### config.mk
export PLATFORM = asap7
export DESIGN_NAME = div_issue_ctrl
export DESIGN_NICKNAME = d
export VERILOG_FILES = /design/src/rtl/div_issue_ctrl_pkg.sv /design/src/rtl/div_sign_fix.sv /design/src/rtl/div_issue_ctrl.sv
export SDC_FILE = /design/constraint.sdc
export NUM_CORES = 1
export LEC_CHECK = 0
export BUFFER_PORTS_ARGS = -buffer_cell BUFx2_ASAP7_75t_R
export CORE_MARGIN = 2.5
export CORE_UTILIZATION = 60
export CORNER = BC
export DETAILED_ROUTE_END_ITERATION = 10
export GPL_ROUTABILITY_DRIVEN = 0
export PLACE_DENSITY_LB_ADDON = 0.12
export RECOVER_POWER = 25
export REMOVE_ABC_BUFFERS = 1
export SLEW_MARGIN = 20
export SYNTH_ARGS = -nofsm -noshare
export SYNTH_HDL_FRONTEND = slang
export SYNTH_SLANG_ARGS = --single-unit
### constraint.sdc
# times in ps, capacitances in fF
create_clock -name clk -period 736 [get_ports clk]
set_clock_uncertainty 5 [all_clocks]
set_input_delay 73.6 -clock clk [delete_from_list [all_inputs] [get_ports clk]]
set_output_delay 73.6 -clock clk [all_outputs]
set_load 2 [all_outputs]
### src/rtl/div_issue_ctrl_pkg.sv
// rtl/div_issue_ctrl_pkg.sv - shared M-extension divide definitions
package div_issue_ctrl_pkg;

  localparam int MEXT_XLEN = 32;
  localparam int MEXT_RLEN = 5;

  // funct3 encodings of the divide class (funct3[2] set)
  localparam logic [2:0] F3_DIV  = 3'b100;
  localparam logic [2:0] F3_DIVU = 3'b101;
  localparam logic [2:0] F3_REM  = 3'b110;
  localparam logic [2:0] F3_REMU = 3'b111;

  // Most negative value; also used by the multiplier stage for overflow cases
  localparam logic [MEXT_XLEN-1:0] MEXT_OVF_MIN = 32'h8000_0000;

  typedef enum logic [2:0] {
    ST_IDLE,
    ST_FAST,
    ST_LAUNCH,
    ST_WAIT,
    ST_FIX,
    ST_DRAIN,
    ST_WB
  } div_state_e;

endpackage

### src/rtl/div_sign_fix.sv
// rtl/div_sign_fix.sv - operand magnitudes in, conditional negate out
module div_sign_fix #(
  parameter int XLEN = 32
) (
  input  logic            signed_op,
  input  logic [XLEN-1:0] rs1,
  input  logic [XLEN-1:0] rs2,
  input  logic [XLEN-1:0] fix_val,
  input  logic            fix_neg,
  output logic [XLEN-1:0] mag1,
  output logic [XLEN-1:0] mag2,
  output logic [XLEN-1:0] fix_out
);

  // Two's complement magnitude; the most negative value maps onto itself,
  // which is the correct unsigned magnitude for the divider
  always_comb begin
    mag1    = (signed_op && rs1[XLEN-1]) ? (~rs1 + 1'b1) : rs1;
    mag2    = (signed_op && rs2[XLEN-1]) ? (~rs2 + 1'b1) : rs2;
    fix_out = fix_neg ? (~fix_val + 1'b1) : fix_val;
  end

endmodule

### src/rtl/div_issue_ctrl.sv
// rtl/div_issue_ctrl.sv - divide issue stage: decode, fast filter, divider handshake, write-back
module div_issue_ctrl
  import div_issue_ctrl_pkg::*;
#(
  parameter int XLEN = MEXT_XLEN,
  parameter int RLEN = MEXT_RLEN
) (
  input  logic            clk,
  input  logic            reset,
  input  logic            valid_in,
  input  logic [2:0]      funct3,
  input  logic [XLEN-1:0] rs1_val,
  input  logic [XLEN-1:0] rs2_val,
  input  logic [RLEN-1:0] rd_in,
  input  logic            flush,
  output logic            stall,
  output logic            div_reset,
  output logic            div_start,
  output logic [XLEN-1:0] div_dividend,
  output logic [XLEN-1:0] div_divisor,
  input  logic [XLEN-1:0] div_result,
  input  logic [XLEN-1:0] div_reminder,
  input  logic            div_done,
  input  logic            div_err,
  output logic            wb_valid,
  output logic [RLEN-1:0] wb_rd,
  output logic [XLEN-1:0] wb_data,
  output logic            fault
);

  localparam logic [XLEN-1:0] OVF_MIN = XLEN'(MEXT_OVF_MIN);

  div_state_e      state, state_n;
  logic [XLEN-1:0] dividend_q, divisor_q, raw_q, result_q;
  logic [RLEN-1:0] rd_q;
  logic            is_rem_q, neg_res_q, err_q, fault_q;

  logic            signed_op, is_rem, div_zero, ovf, accept, use_fast, in_divider;
  logic [XLEN-1:0] mag1, mag2, fix_out, fast_val;

  div_sign_fix #(.XLEN(XLEN)) u_sign_fix (
    .signed_op (signed_op),
    .rs1       (rs1_val),
    .rs2       (rs2_val),
    .fix_val   (raw_q),
    .fix_neg   (neg_res_q),
    .mag1      (mag1),
    .mag2      (mag2),
    .fix_out   (fix_out)
  );

  // Decode and the zero-divisor / signed-overflow filter evaluated at accept
  always_comb begin
    signed_op = ~funct3[0];
    is_rem    = funct3[1];
    div_zero  = (rs2_val == '0);
    ovf       = signed_op && (rs1_val == OVF_MIN) && (rs2_val == '1);
    use_fast  = div_zero || ovf;
    accept    = (state == ST_IDLE) && valid_in && funct3[2] && !flush;
    if (div_zero) fast_val = is_rem ? rs1_val : '1;
    else          fast_val = is_rem ? '0 : OVF_MIN;
  end

  // Next-state logic; flush from any active state returns to idle
  always_comb begin
    state_n = state;
    case (state)
      ST_IDLE:   if (accept) state_n = use_fast ? ST_FAST : ST_LAUNCH;
      ST_FAST:   state_n = ST_WB;
      ST_LAUNCH: state_n = ST_WAIT;
      ST_WAIT:   if (div_done) state_n = ST_FIX;
      ST_FIX:    state_n = ST_DRAIN;
      ST_DRAIN:  if (!div_done) state_n = ST_WB;
      ST_WB:     state_n = ST_IDLE;
      default:   state_n = ST_IDLE;
    endcase
    if (flush && state != ST_IDLE) state_n = ST_IDLE;
  end

  // State register
  always_ff @(posedge clk) begin
    if (reset) state <= ST_IDLE;
    else       state <= state_n;
  end

  // Operand capture at accept, result capture from the divider, sign fix-up
  always_ff @(posedge clk) begin
    if (reset) begin
      dividend_q <= '0;
      divisor_q  <= '0;
      raw_q      <= '0;
      result_q   <= '0;
      rd_q       <= '0;
      is_rem_q   <= 1'b0;
      neg_res_q  <= 1'b0;
      err_q      <= 1'b0;
      fault_q    <= 1'b0;
    end else begin
      if (accept) begin
        rd_q     <= rd_in;
        is_rem_q <= is_rem;
        err_q    <= 1'b0;
        if (use_fast) begin
          result_q <= fast_val;
        end else begin
          dividend_q <= mag1;
          divisor_q  <= mag2;
          neg_res_q  <= is_rem ? (signed_op && rs1_val[XLEN-1])
                               : (signed_op && (rs1_val[XLEN-1] ^ rs2_val[XLEN-1]));
        end
      end
      if (state == ST_WAIT && !flush) begin
        if (div_err) begin
          err_q   <= 1'b1;
          fault_q <= 1'b1;
        end
        if (div_done) raw_q <= is_rem_q ? div_reminder : div_result;
      end
      if (state == ST_FIX) result_q <= err_q ? '1 : fix_out;
    end
  end

  // Handshake and pipeline-control outputs; everything but div_reset is quiet in reset
  always_comb begin
    in_divider   = (state == ST_LAUNCH) || (state == ST_WAIT) ||
                   (state == ST_FIX)    || (state == ST_DRAIN);
    stall        = !reset && (((state != ST_IDLE) && (state != ST_WB)) ||
                              ((state == ST_IDLE) && valid_in && funct3[2]));
    div_reset    = reset || (flush && in_divider);
    div_start    = !reset && ((state == ST_LAUNCH) || (state == ST_WAIT));
    div_dividend = reset ? '0 : dividend_q;
    div_divisor  = reset ? '0 : divisor_q;
    wb_valid     = !reset && (state == ST_WB) && !flush;
    wb_rd        = reset ? '0 : rd_q;
    wb_data      = reset ? '0 : result_q;
    fault        = !reset && fault_q;
  end

endmodule

# Word-level counts from Yosys, hierarchy flattened
# Index checks and enable logic that the tools add are counted.
# W data, S select, Z words.
# word_totals
reg_bits,140
in_bits,142
out_inout_bits,106
# classes
n_addsub,3
n_eq_ne,12
n_mux,24
bitwise,6
reduce_logical,36
# ops
cell,n
$mux W32,14
$add A32 B1 Y32 const B,3
$not A32 Y32,3
$eq A32 B32 Y1 const B,2
$logic_not A32 Y1,1
$pmux W3 S6,1
$logic_and A1 B1 Y1,17
$eq A3 B3 Y1 const B,3
$mux W3,3
$reduce_and A2 Y1,4
$eq A3 B2 Y1 const B,2
$logic_or A1 B1 Y1,6
$ne A2 B2 Y1 const B,3
$mux W5,1
$mux W1,4
$reduce_bool A2 Y1,2
$eq A3 B1 Y1 const B,1
$logic_not A3 Y1,1
$ne A3 B3 Y1 const B,1
$reduce_and A3 Y1,1
$reduce_bool A3 Y1,1
$logic_not A1 Y1,2
$mux W2,1
$not A1 Y1,2
other kinds (2),2

# Longest topological paths before layout
# Gate-level depths: netlist of the first run.
# logic_depth
depth_word,7
mapped_depth,11
depth_no_buf,7

# By module
# Synthesis of the first run repeated with hierarchy kept, for this count alone.
# hier_totals
cells_unflattened,1286
area_unflattened_um2,156.268
# by_module_without_submodules
mod,n_inst,cells_per_inst,area_per_inst_um2
div_issue_ctrl,1,959,118.594
div_sign_fix,1,327,37.675

# Least setup slack after synthesis of the first run
# No wires, ideal clock.
# synth_timing
kind,input-to-reg
from,input rs1_val[3]
to,register dividend_q[3]
setup_time_ps,15.1
arrival_ps,298.6
path_slack_ps,417.3
stages,8
path_buffers,2
path_cell_list,OR4x1 -> OR4x2 -> OR4x1 -> OR3x2 -> NAND3x1 -> BUFx3 -> BUFx2 -> OA22x2
# synth_via
elab_chain_cells,6
word_cells_on_any_way,9
# synth_lines
item,line,source
"start, declared",div_issue_ctrl.sv:12,"input logic [XLEN-1:0] rs1_val,"
branches (longest 6 deep; another with $add A32 B1 Y32),n/a,
"end signal, assigned",div_issue_ctrl.sv:106,dividend_q <= mag1;
"end, declared",div_issue_ctrl.sv:34,"logic [XLEN-1:0] dividend_q, divisor_q, raw_q, result_q;"
# Parallel ways; which one is timed is not known.
# A chain may end at the register's enable or synchronous reset.

# Worst setup path in the final report of the first run
# layout_timing
from,input reset
to,output div_dividend[13]
# layout_via
elab_chain_cells,1
# layout_lines
item,line,source
"start, declared",div_issue_ctrl.sv:9,"input logic reset,"
$mux W32,div_issue_ctrl.sv:131,div_dividend = reset ? '0 : dividend_q;
"end, declared",div_issue_ctrl.sv:19,"output logic [XLEN-1:0] div_dividend,"
# Every way passes these cells.

==> results of run 1 <==
-- cell usage after synthesis, drive strengths merged --
master	instances
AO22	2
BUF	79
NAND2	114
AND3	27
NOR2	111
AND5	4
OR4	19
OR5	6
OA211	76
AND4	28
DFFHQN	140
OAI22	15
OA21	48
AO21	39
AND2	24
NAND3	4
INV	46
XOR2	43
XNOR2	44
AO221	1
AOI211	34
OA33	1
OR3	39
AOI21	13
OR2	17
AO32	20
OAI21	6
OA22	33
-- through the flow --
step | setup slack [ps] | std cells | cell area (um2) | power (W) | util (%)
after floorplan | 277 | 954 | 128 | 0.000474 | -
after global placement | 310 | 1311 | 149 | 0.000528 | 68.8
after detailed placement | 308 | 1311 | 149 | 0.000529 | 68.8
after CTS | 358 | 1343 | 155 | 0.000838 | 71.3
after global routing | 230 | 1347 | 156 | 0.000856 | 71.6
final | 237 | 1347 | 156 | 0.000838 | 71.6
-- cell families after synthesis --
kind of cell              after synthesis  synth area share (%)
AOI/OAI and AO/OA                     288                  26.3
xor gates and xnor gates               87                  10.4
buffers and inverters                 125                  6.11
DFF                                   140                  30.5
and+or+nand+nor                       393                  26.8
-- power groups by stage --
stage / Clock [W] / Sequential [W] / Combinational, W
finish: 0.000316 / 0.000338 / 0.000184
global route: 0.000326 / 0.000339 / 0.000191
CTS: 0.000318 / 0.000338 / 0.000183
detailed placement: 0 / 0.000347 / 0.000182
global placement: 0 / 0.000347 / 0.000181
floorplan: 0 / 0.000344 / 0.000129
-- metal layers --
layer / global-route usage, % / vias up / part of all wire, %
M5: 4.20 / 0 / 7.0
M7: 0 / - / 0
M6: 0 / 0 / 0
M3: 18.1 / 653 / 44
M4: 4.92 / 164 / 14
M1: - / 4058 / -
M2: 20.9 / 5461 / 36
-- cell type report --
cell class,instances,area [um2],area share [%]
clock inverters,10,0.904,0.581
well taps,108,3.15,2.02
flip-flops and latches,140,40.8,26.3
clock buffers,22,4.67,3.00
multi-input cells,768,85.0,54.7
inverters,46,2.01,1.29
repair buffers,253,18.9,12.2
-- worst reg2reg max path: cells and delay by family (launching register included) --
kind	cells	stage delay [ps]
flops	1	67
compound gates	3	111
simple gates	4	168
-- worst min-delay path by stage --
stage                    endpoint  cells past startpoint
global placement          fault_q                      1
finish                    rd_q[2]                      2
CTS                 dividend_q[0]                      2
global route              rd_q[2]                      2
floorplan                 fault_q                      1
detailed placement        fault_q                      1
-- flip-flops by register name (all words and copies together) (netlist names) --
signal / flops
dividend_q: 32
divisor_q: 32
err_q: 1
fault_q: 1
is_rem_q: 1
neg_res_q: 1
raw_q: 32
rd_q: 5
result_q: 32
state: 3
==> out/results.ini, run 1 <==
[final_layout]
diodes = 0
final_cell_mix = 252 x BUFx2, 139 x DFFHQNx1, 113 x NAND2x1
n_fill_cell = 1202
drive_above_1_share_pct = 46.3
mostFrequentLayoutCell = BUFx2
areaGrowthSynthToFinish_pct = 16.0
finalNetCount = 1368

[timing]
fin_crit_ps = 499
setup_viol = 0
hold_viol = 0
fin_setup_tns_ps = 0
maxSlewHeadroom_pct = -21.1
holdWs_ps = 26.4
clock.fmax_ghz = 2.00
tightest_slew_ps = 387
rsz0062_at_grt = no
finalCritPeriodShare_pct = 67.8
finalMaxSlewViolations = 92

[synth]
synthCells = 1033
yosysWarnings = 1
ys_seq_area_share_pct = 30.5
syn_avg_cell_area_um2 = 0.130
yosys.area.top_type_share_pct = 30.5
ys_types = 34
synth_area_um2 = 134
yosysTopAreaCell = DFFHQNx1
netlist_top_cells_area = DFFHQNx1 30%, NAND2x1 7.4%, NOR2x1 7.2%
synth-seq-cells = 140

[route]
totalWireLength_mm = 3.39
dr_total_vias = 10336
viasPerCell = 7.67
wl_m4_um = 458
drc_errors = 0
wl_m3_mm = 1.49
wl_m2_mm = 1.20
drtAntennaViolNets = 0
drt_iter0_drc = 182
wire_per_inst_um = 2.51
firstDrtPassIters = 4

[worst_setup_path]
critPathSlowestCell = BUFx2
path_cells = BUFx2 -> BUFx2 -> NOR2x1 -> BUFx2
cp.buffers_inverters = 3
r2r-end = result_q[15]
critPathTopFamily = buffers and inverters
critPathMaxStageDelay_ps = 157
crit_fanout = 91
reg2reg_slack_ps = 380
worst-path-stages = 4
crit_path_end_kind = primary output
cpMostUsedCell = BUFx2
r2r-start = state[2]
reg2reg_depth = 7
startpoint_type = input pin
critical_path_class = in -> out
crit_end = div_dividend[13]
crit_start = reset
crit_arrival_ps = 420
required_ps = 657

[global_route]
first_global_vias = 9053
grt_start_max_net_pins = 92
overflow = 0
grt_pass1_wl_mm = 4.96
grt_use_total_pct = 9.78

[clocking]
cts_resized = 0
cts_setup_buffers = 0
cts_tree = built
ctsHtreeMaxLevel = 4
cts.sinks = 140
ctsHoldBuffers = 0
clk_pin_slew_worst_paths_ps = 12
clk_latency_ps = 64
cts_buffers = 17
cts_root_buf = BUFx4
clockBufferDepth = 2

[die]
rows = 54
die_y_um = 19.9
core_um2 = 217
top_level_ports = 248
die-area_um2 = 398
initial_core_util_pct = 61.7
die_x_um = 19.9

[outcome]
violations = max-capacitance violations, max-slew violations
status = complete, but fails checks

[hold_path]
hold_path_startpoint = rd_in[2]
min_path_type = in -> reg

[power]
internal_power_w = 0.000601
swShare_pct = 28.3
combPwrFrac_pct = 21.9
p_clk_share_pct = 37.7
leakage_nw = 104
power.density_nw_per_um2 = 5390
p_sw_w = 0.000237
vdd.ir_drop.worst_uv = 1980
p_seq_share_pct = 40.3

[flow_run]
cap_viol_max_count = 1

[placement]
hpwlAfterDp_mm = 2.64
portBuffers = 247

Note: power is estimated with default switching activity, not from simulation.
==> run 2: changes to the inputs <==
Settings changed: ABC_AREA from default to 1, CORE_UTILIZATION 60 to 52.
Clock period 736 ps to 450 ps, I/O delays scaled along.
==> run 2 against run 1 <==
Sequential power up 73%. The run now ends clean. First-iteration DRC count up 3.3%. Critical path type unchanged. Critical path depth up 1. Synthesized area up 19%. Non-clock buffer count up 28. Utilization down 10 points.
==> out/results.ini, run 2 <==
[synth]
synth_area_um2 = 160  ; was 134 um2
yosysWarnings = 1  ; unchanged
yosysMostFrequentCell = NOR2x1  ; was DFFHQNx1
synthSimpleGateAreaFrac_pct = 35.7  ; was 26.8%
yosysTopAreaCell = DFFHQNx1  ; unchanged
async_flop_share_pct = 0  ; unchanged
syn_avg_cell_area_um2 = 0.115  ; was 0.130 um2
synthCells = 1388  ; was 1033
ys_seq_area_share_pct = 25.6  ; was 30.5%
synth_adder_area_share_pct = 0  ; unchanged
yosys.area.top_type_share_pct = 25.6  ; was 30.5%
synth-seq-cells = 140  ; unchanged
synth_xor_xnor_area_share_pct = 6.94  ; was 10.4%
synthTopCellsByCount = 218 x NOR2x1, 206 x INVx1, 196 x NAND2x1  ; was 140 x DFFHQNx1, 113 x NAND2x1, 111 x NOR2x1
synth_compound_area_share_pct = 22.5  ; was 26.3%
netlist_top_cells_area = DFFHQNx1 26%, NOR2x1 12%, NAND2x1 11%  ; was DFFHQNx1 30%, NAND2x1 7.4%, NOR2x1 7.2%
ys_types = 35  ; was 34
synth_comb_area_leader = simple AND/OR/NAND/NOR gates  ; unchanged
synth_ff_type = DFFHQNx1  ; unchanged

[route]
drt_iter0_drc = 188  ; was 182
drc_errors = 0  ; unchanged
wire_per_inst_um = 2.29  ; was 2.51 um
dr_total_vias = 11926  ; was 10336
drtAntennaViolNets = 0  ; unchanged
totalWireLength_mm = 4.03  ; was 3.39 mm
firstDrtPassIters = 4  ; unchanged
viasPerCell = 6.79  ; was 7.67

[global_route]
grtUsagem2_pct = 22.3  ; was 20.9%
grt_pass1_wl_mm = 6.06  ; was 4.96 mm
overflow = 0  ; unchanged
grt_start_max_net_pins = 79  ; was 92
grt_use_total_pct = 9.42  ; was 9.78%
top_usage_layer = M2  ; unchanged
first_global_vias = 10655  ; was 9053
grt_use_m3_pct = 16.1  ; was 18.1%
m4_usage_pct = 4.43  ; was 4.92%

[die]
die_y_um = 22.5  ; was 19.9 um
die-area_um2 = 507  ; was 398 um2
initial_core_util_pct = 52.9  ; was 61.7%
rows = 64  ; was 54
top_level_ports = 248  ; unchanged
core_um2 = 301  ; was 217 um2
die_x_um = 22.5  ; was 19.9 um

[final_layout]
final-seq-area_um2 = 40.8  ; unchanged
multi_input_area_um2 = 104  ; was 85.0 um2
final_cells = 1756  ; was 1347
mostFrequentLayoutCell = BUFx2  ; unchanged
areaGrowthSynthToFinish_pct = 15.5  ; was 16.0%
drive_above_1_share_pct = 34.3  ; was 46.3%
final_cell_mix = 265 x BUFx2, 218 x NOR2x1, 206 x INVx1  ; was 252 x BUFx2, 139 x DFFHQNx1, 113 x NAND2x1
n_fill_cell = 1782  ; was 1202
finalNetCount = 1758  ; was 1368
diodes = 0  ; unchanged
utilization_pct = 61.2  ; was 71.6%

[hold_path]
min_path_type = in -> reg  ; unchanged

[clocking]
cts_resized = 0  ; unchanged
ctsHoldBuffers = 10  ; was 0
cts.sinks = 140  ; unchanged
clockBufferDepth = 2  ; unchanged
ctsHtreeMaxLevel = 4  ; unchanged
cts_root_buf = BUFx4  ; unchanged
cts_setup_buffers = 0  ; unchanged
cts_tree = built  ; unchanged
clk_latency_ps = 64  ; about the same
cts_buffers = 17  ; unchanged
clk_pin_slew_worst_paths_ps = 12  ; about the same

[worst_setup_path]
required_ps = 400  ; was 657 ps
startpoint_type = input pin  ; unchanged
crit_fanout = 46  ; was 91
critical_path_class = in -> out  ; unchanged
crit_path_end_kind = primary output  ; unchanged
crit_arrival_ps = 332  ; was 420 ps

[timing]
fin_setup_tns_ps = 0  ; unchanged
finalMaxSlewViolations = 0  ; was 92
setup_viol = 0  ; unchanged
setup_ws_ps = 67.7  ; was 237 ps
fin_crit_ps = 382
maxSlewHeadroom_pct = 15.1  ; was -21.1%
finalCritPeriodShare_pct = 85.0
hold_viol = 0  ; unchanged
rsz0062_at_grt = no  ; unchanged
clock.fmax_ghz = 2.62
tightest_slew_ps = 272  ; was 387 ps

[placement]
portBuffers = 247  ; unchanged
hpwlAfterDp_mm = 3.30  ; was 2.64 mm
dp_cells = 1710  ; was 1311
preCtsSetupSlack_ps = 126  ; was 308 ps

[outcome]
status = finished clean  ; was complete, but fails checks

[power]
power.density_nw_per_um2 = 9190  ; was 5390 nW/um2
leakage_nw = 120  ; was 104 nW
vdd.ir_drop.worst_uv = 3280  ; was 1980 uV

[flow_run]
cap_viol_max_count = 0  ; was 1

## run 2: changes by cell type after synthesis, sizes merged, moves of 25 or more
cell	before	now
NOR2	111	229
NAND2	114	209
INV	46	209
OA211	76	38
AOI22	0	47
NAND3	4	37
AOI211	34	0
AND4	28	3
AOI21	13	59
OA22	33	1
XNOR2	44	14
OAI21	6	69
OR3	39	1
## run 2: cell families (layout without fill, tap and decap cells)
logic type | after synthesis | in the layout
simple gates | 588 | 588
compound gates | 310 | 310
buf+inv | 281 | 521
flops | 140 | 140
xor+xnor | 69 | 69
## run 2: cell type report
class                           count  area share, %
Clock buffer                       25           2.71
Clock inverter                      6          0.293
Inverter                          209           4.98
Timing Repair Buffer              281           11.4
Sequential cell                   140           22.2
Multi-Input combinational cell    967           56.4
Tap cell                          128           2.03
## run 2: path summary, 6_finish.rpt
path,to,from,slack (ps),depth (start not counted)
max,wb_valid,reset,68,5
min,divisor_q[15],rs2_val[15],3,3
max reg2reg,dividend_q[11],state[0],96,6
min reg2reg,divisor_q[22],divisor_q[22],43,2
## run 2: through the flow
stage          hold WS [ps]  power, W  cell area [um2]
6_report               3.50   0.00169              184
5_1_grt              0.0546   0.00175              184
4_1_cts               0.374   0.00170              184
3_5_place_dp           42.7   0.00119              178
3_3_place_gp           42.4   0.00118              178
2_1_floorplan          34.7   0.00107              154
## run 2: report_power, final
| group | switching (W) | internal (W) | total (W) |
|---|---|---|---|
| logic | 0.000348 | 0.000238 | 0.000587 |
| registers | 0.0000334 | 0.000553 | 0.000586 |
| clock network | 0.000203 | 0.000318 | 0.000522 |
| total | 0.000585 | 0.00111 | 0.00169 |
## run 2: worst max-delay path: stages
cell and delay [ps]:
BUFx2 56, INVx1 101, BUFx3 47, AND3x1 24, BUFx2 16
## run 2: per-layer routing
metal,routed length (um),up-vias
M6,0,0
M7,0,-
M1,-,4857
M3,1650,632
M2,1680,6305
M4,466,132
M5,234,0
==> run 3: changes to the inputs <==
Settings changed: CORE_UTILIZATION 52 to 57.
Clock period 450 ps to 390 ps, I/O delays scaled along.
==> run 3 against run 2 <==
First-iteration DRC count down 3.7%. Register-to-register slack worse by 37 ps. Cell count up 2.1%. Worst setup slack lost 8.5 ps. Largest power group unchanged. Cell area increased by 1.5%. Total power grew 14%. Sequential share of layout area is 0.33 points lower. Die area shrank 6.9%. Critical endpoint is now dividend_q[11]. Sequential power rose by 15%.
==> out/results.ini, run 3 (synthesis gave the netlist of run 2 again) <==
[final_layout]
stdcell_area_um2 = 187  ; was 184 um2
multi_input_area_um2 = 104  ; about the same
final-seq-area_um2 = 40.8  ; unchanged
n_fill_cell = 1524  ; was 1782
utilization_pct = 68.1  ; was 61.2%
mostFrequentLayoutCell = BUFx2  ; unchanged
drive_above_1_share_pct = 36.0  ; was 34.3%
finalNetCount = 1802  ; was 1758
final_cell_mix = 303 x BUFx2, 218 x NOR2x1, 205 x INVx1  ; was 265 x BUFx2, 218 x NOR2x1, 206 x INVx1
areaGrowthSynthToFinish_pct = 17.3  ; was 15.5%
diodes = 0  ; unchanged

[die]
die_x_um = 21.7  ; was 22.5 um
core_um2 = 275  ; was 301 um2
rows = 61  ; was 64
die-area_um2 = 472  ; was 507 um2
die_y_um = 21.7  ; was 22.5 um
top_level_ports = 248  ; unchanged
initial_core_util_pct = 58.1  ; was 52.9%

[placement]
hpwlAfterDp_mm = 3.27  ; was 3.30 mm
dpl_cell_area_um2 = 178  ; about the same
portBuffers = 247  ; unchanged

[power]
swShare_pct = 35.1  ; was 34.5%
combPwrFrac_pct = 35.5  ; was 34.6%
p_clk_share_pct = 29.7  ; was 30.8%
internal_power_w = 0.00126  ; was 0.00111 W
p_sw_w = 0.000680  ; was 0.000585 W
leakage_nw = 122  ; was 120 nW
vdd.ir_drop.worst_uv = 5700  ; was 3280 uV
power.density_nw_per_um2 = 10400  ; was 9190 nW/um2
p_seq_share_pct = 34.8  ; was 34.6%

[route]
drt_iter0_drc = 181  ; was 188
firstDrtPassIters = 4  ; unchanged
drc_errors = 0  ; unchanged
wl_m4_um = 496  ; was 466 um
drtAntennaViolNets = 0  ; unchanged
dr_total_vias = 12216  ; was 11926
totalWireLength_mm = 4.01  ; was 4.03 mm
viasPerCell = 6.81  ; was 6.79
wl_m2_mm = 1.56  ; was 1.68 mm
wire_per_inst_um = 2.23  ; was 2.29 um
wl_m3_mm = 1.73  ; was 1.65 mm

[timing]
finalCritPeriodShare_pct = 84.8
tightest_slew_ps = 236  ; was 272 ps
fin_crit_ps = 331
maxSlewHeadroom_pct = 26.2  ; was 15.1%
finalMaxSlewViolations = 0  ; unchanged
hold_viol = 0  ; unchanged
clock.fmax_ghz = 3.02
setup_viol = 0  ; unchanged
holdWs_ps = 3.51  ; was 3.50 ps
rsz0062_at_grt = no  ; unchanged
fin_setup_tns_ps = 0  ; unchanged

[worst_setup_path]
r2r-end = dividend_q[11]  ; unchanged
reg2reg_depth = 6  ; unchanged
crit_fanout = 78  ; was 46
critical_path_class = reg -> reg  ; was in -> out
crit_arrival_ps = 374  ; was 332 ps
r2r-start = state[0]  ; unchanged
reg2reg_slack_ps = 59  ; was 96 ps
crit_path_end_kind = register  ; was primary output
required_ps = 433  ; was 400 ps
startpoint_type = register  ; was input pin

[clocking]
ctsHtreeMaxLevel = 4  ; unchanged
cts_tree = built  ; unchanged
ctsHoldBuffers = 49  ; was 10
cts_root_buf = BUFx4  ; unchanged
clockBufferDepth = 2  ; unchanged
cts_setup_buffers = 0  ; unchanged
clk_pin_slew_worst_paths_ps = 14  ; was 12 ps
cts.sinks = 140  ; unchanged
cts_buffers = 17  ; unchanged
clk_latency_ps = 66  ; was 64 ps
cts_resized = 0  ; unchanged

[global_route]
grt_start_max_net_pins = 79  ; unchanged
first_global_vias = 10963  ; was 10655
overflow = 0  ; unchanged
grt_pass1_wl_mm = 6.00  ; was 6.06 mm
grt_use_total_pct = 9.88  ; was 9.42%

[hold_path]
hold_depth = 3  ; unchanged
hold_path_startpoint = rd_in[2]  ; was rs2_val[15]
min_to = rd_q[2]  ; was divisor_q[15]
min_path_type = in -> reg  ; unchanged

[flow_run]
cap_viol_max_count = 0  ; unchanged

[outcome]
status = finished clean  ; unchanged

## run 3: cell types whose count changed in the layout (fill, tap and decap cells not counted)
cell and delta:
INVx3 +1, INVx2 +1, BUFx12 -2, AND3x1 +1, AND3x2 -1, BUFx2 +38
BUFx3 +4, BUFx4f +2, INVx1 -1
## run 3: critical path, cell delays in order (launching register included)
cell and delay [ps]:
DFFHQNx1 49, AND3x1 22, AND2x2 23, INVx1 49, NOR3x2 32, BUFx6f 32, AOI22x1 31
## run 3: worst max path at each step
stage / from / to / slack [ps] / cells after the start
after global routing: reset / wb_data[5] / 59 / 5
final: state[0] / dividend_q[11] / 59 / 6
after floorplan: state[0] / dividend_q[1] / -152 / 6
after global placement: flush / divisor_q[31] / 77 / 10
after CTS: state[0] / dividend_q[1] / 77 / 8
after detailed placement: flush / divisor_q[31] / 69 / 10
## run 3: cell type report
cell class                      count  share of cell area (%)
Clock buffer                       23                    2.47
Multi-Input combinational cell    967                    55.6
Inverter                          209                    4.92
Timing Repair Buffer              325                    13.0
Clock inverter                      7                   0.327
Sequential cell                   140                    21.8
Tap cell                          122                    1.90
## run 3: power groups by stage
stage	clock network [W]	logic, W	registers, W
global placement	0	0.000671	0.000692
floorplan	0	0.000535	0.000695
finish	0.000577	0.000688	0.000675
detailed placement	0	0.000675	0.000693
global route	0.000599	0.000718	0.000677
CTS	0.000581	0.000688	0.000675
## run 3: stage by stage
stage	power, W	setup slack (ps)	std cells
3_5_place_dp	0.00137	69.1	1710
6_report	0.00194	59.2	1793
5_1_grt	0.00199	59.1	1793
4_1_cts	0.00194	76.6	1789
3_3_place_gp	0.00136	76.7	1710
2_1_floorplan	0.00123	-152	1316
## run 3: per-layer routing
metal / vias up / GRT usage (%)
M5: 2 / 3.75
M6: 0 / 0
M1: 4944 / -
M3: 689 / 17.8
M4: 155 / 4.49
M2: 6426 / 22.5
M7: - / 0
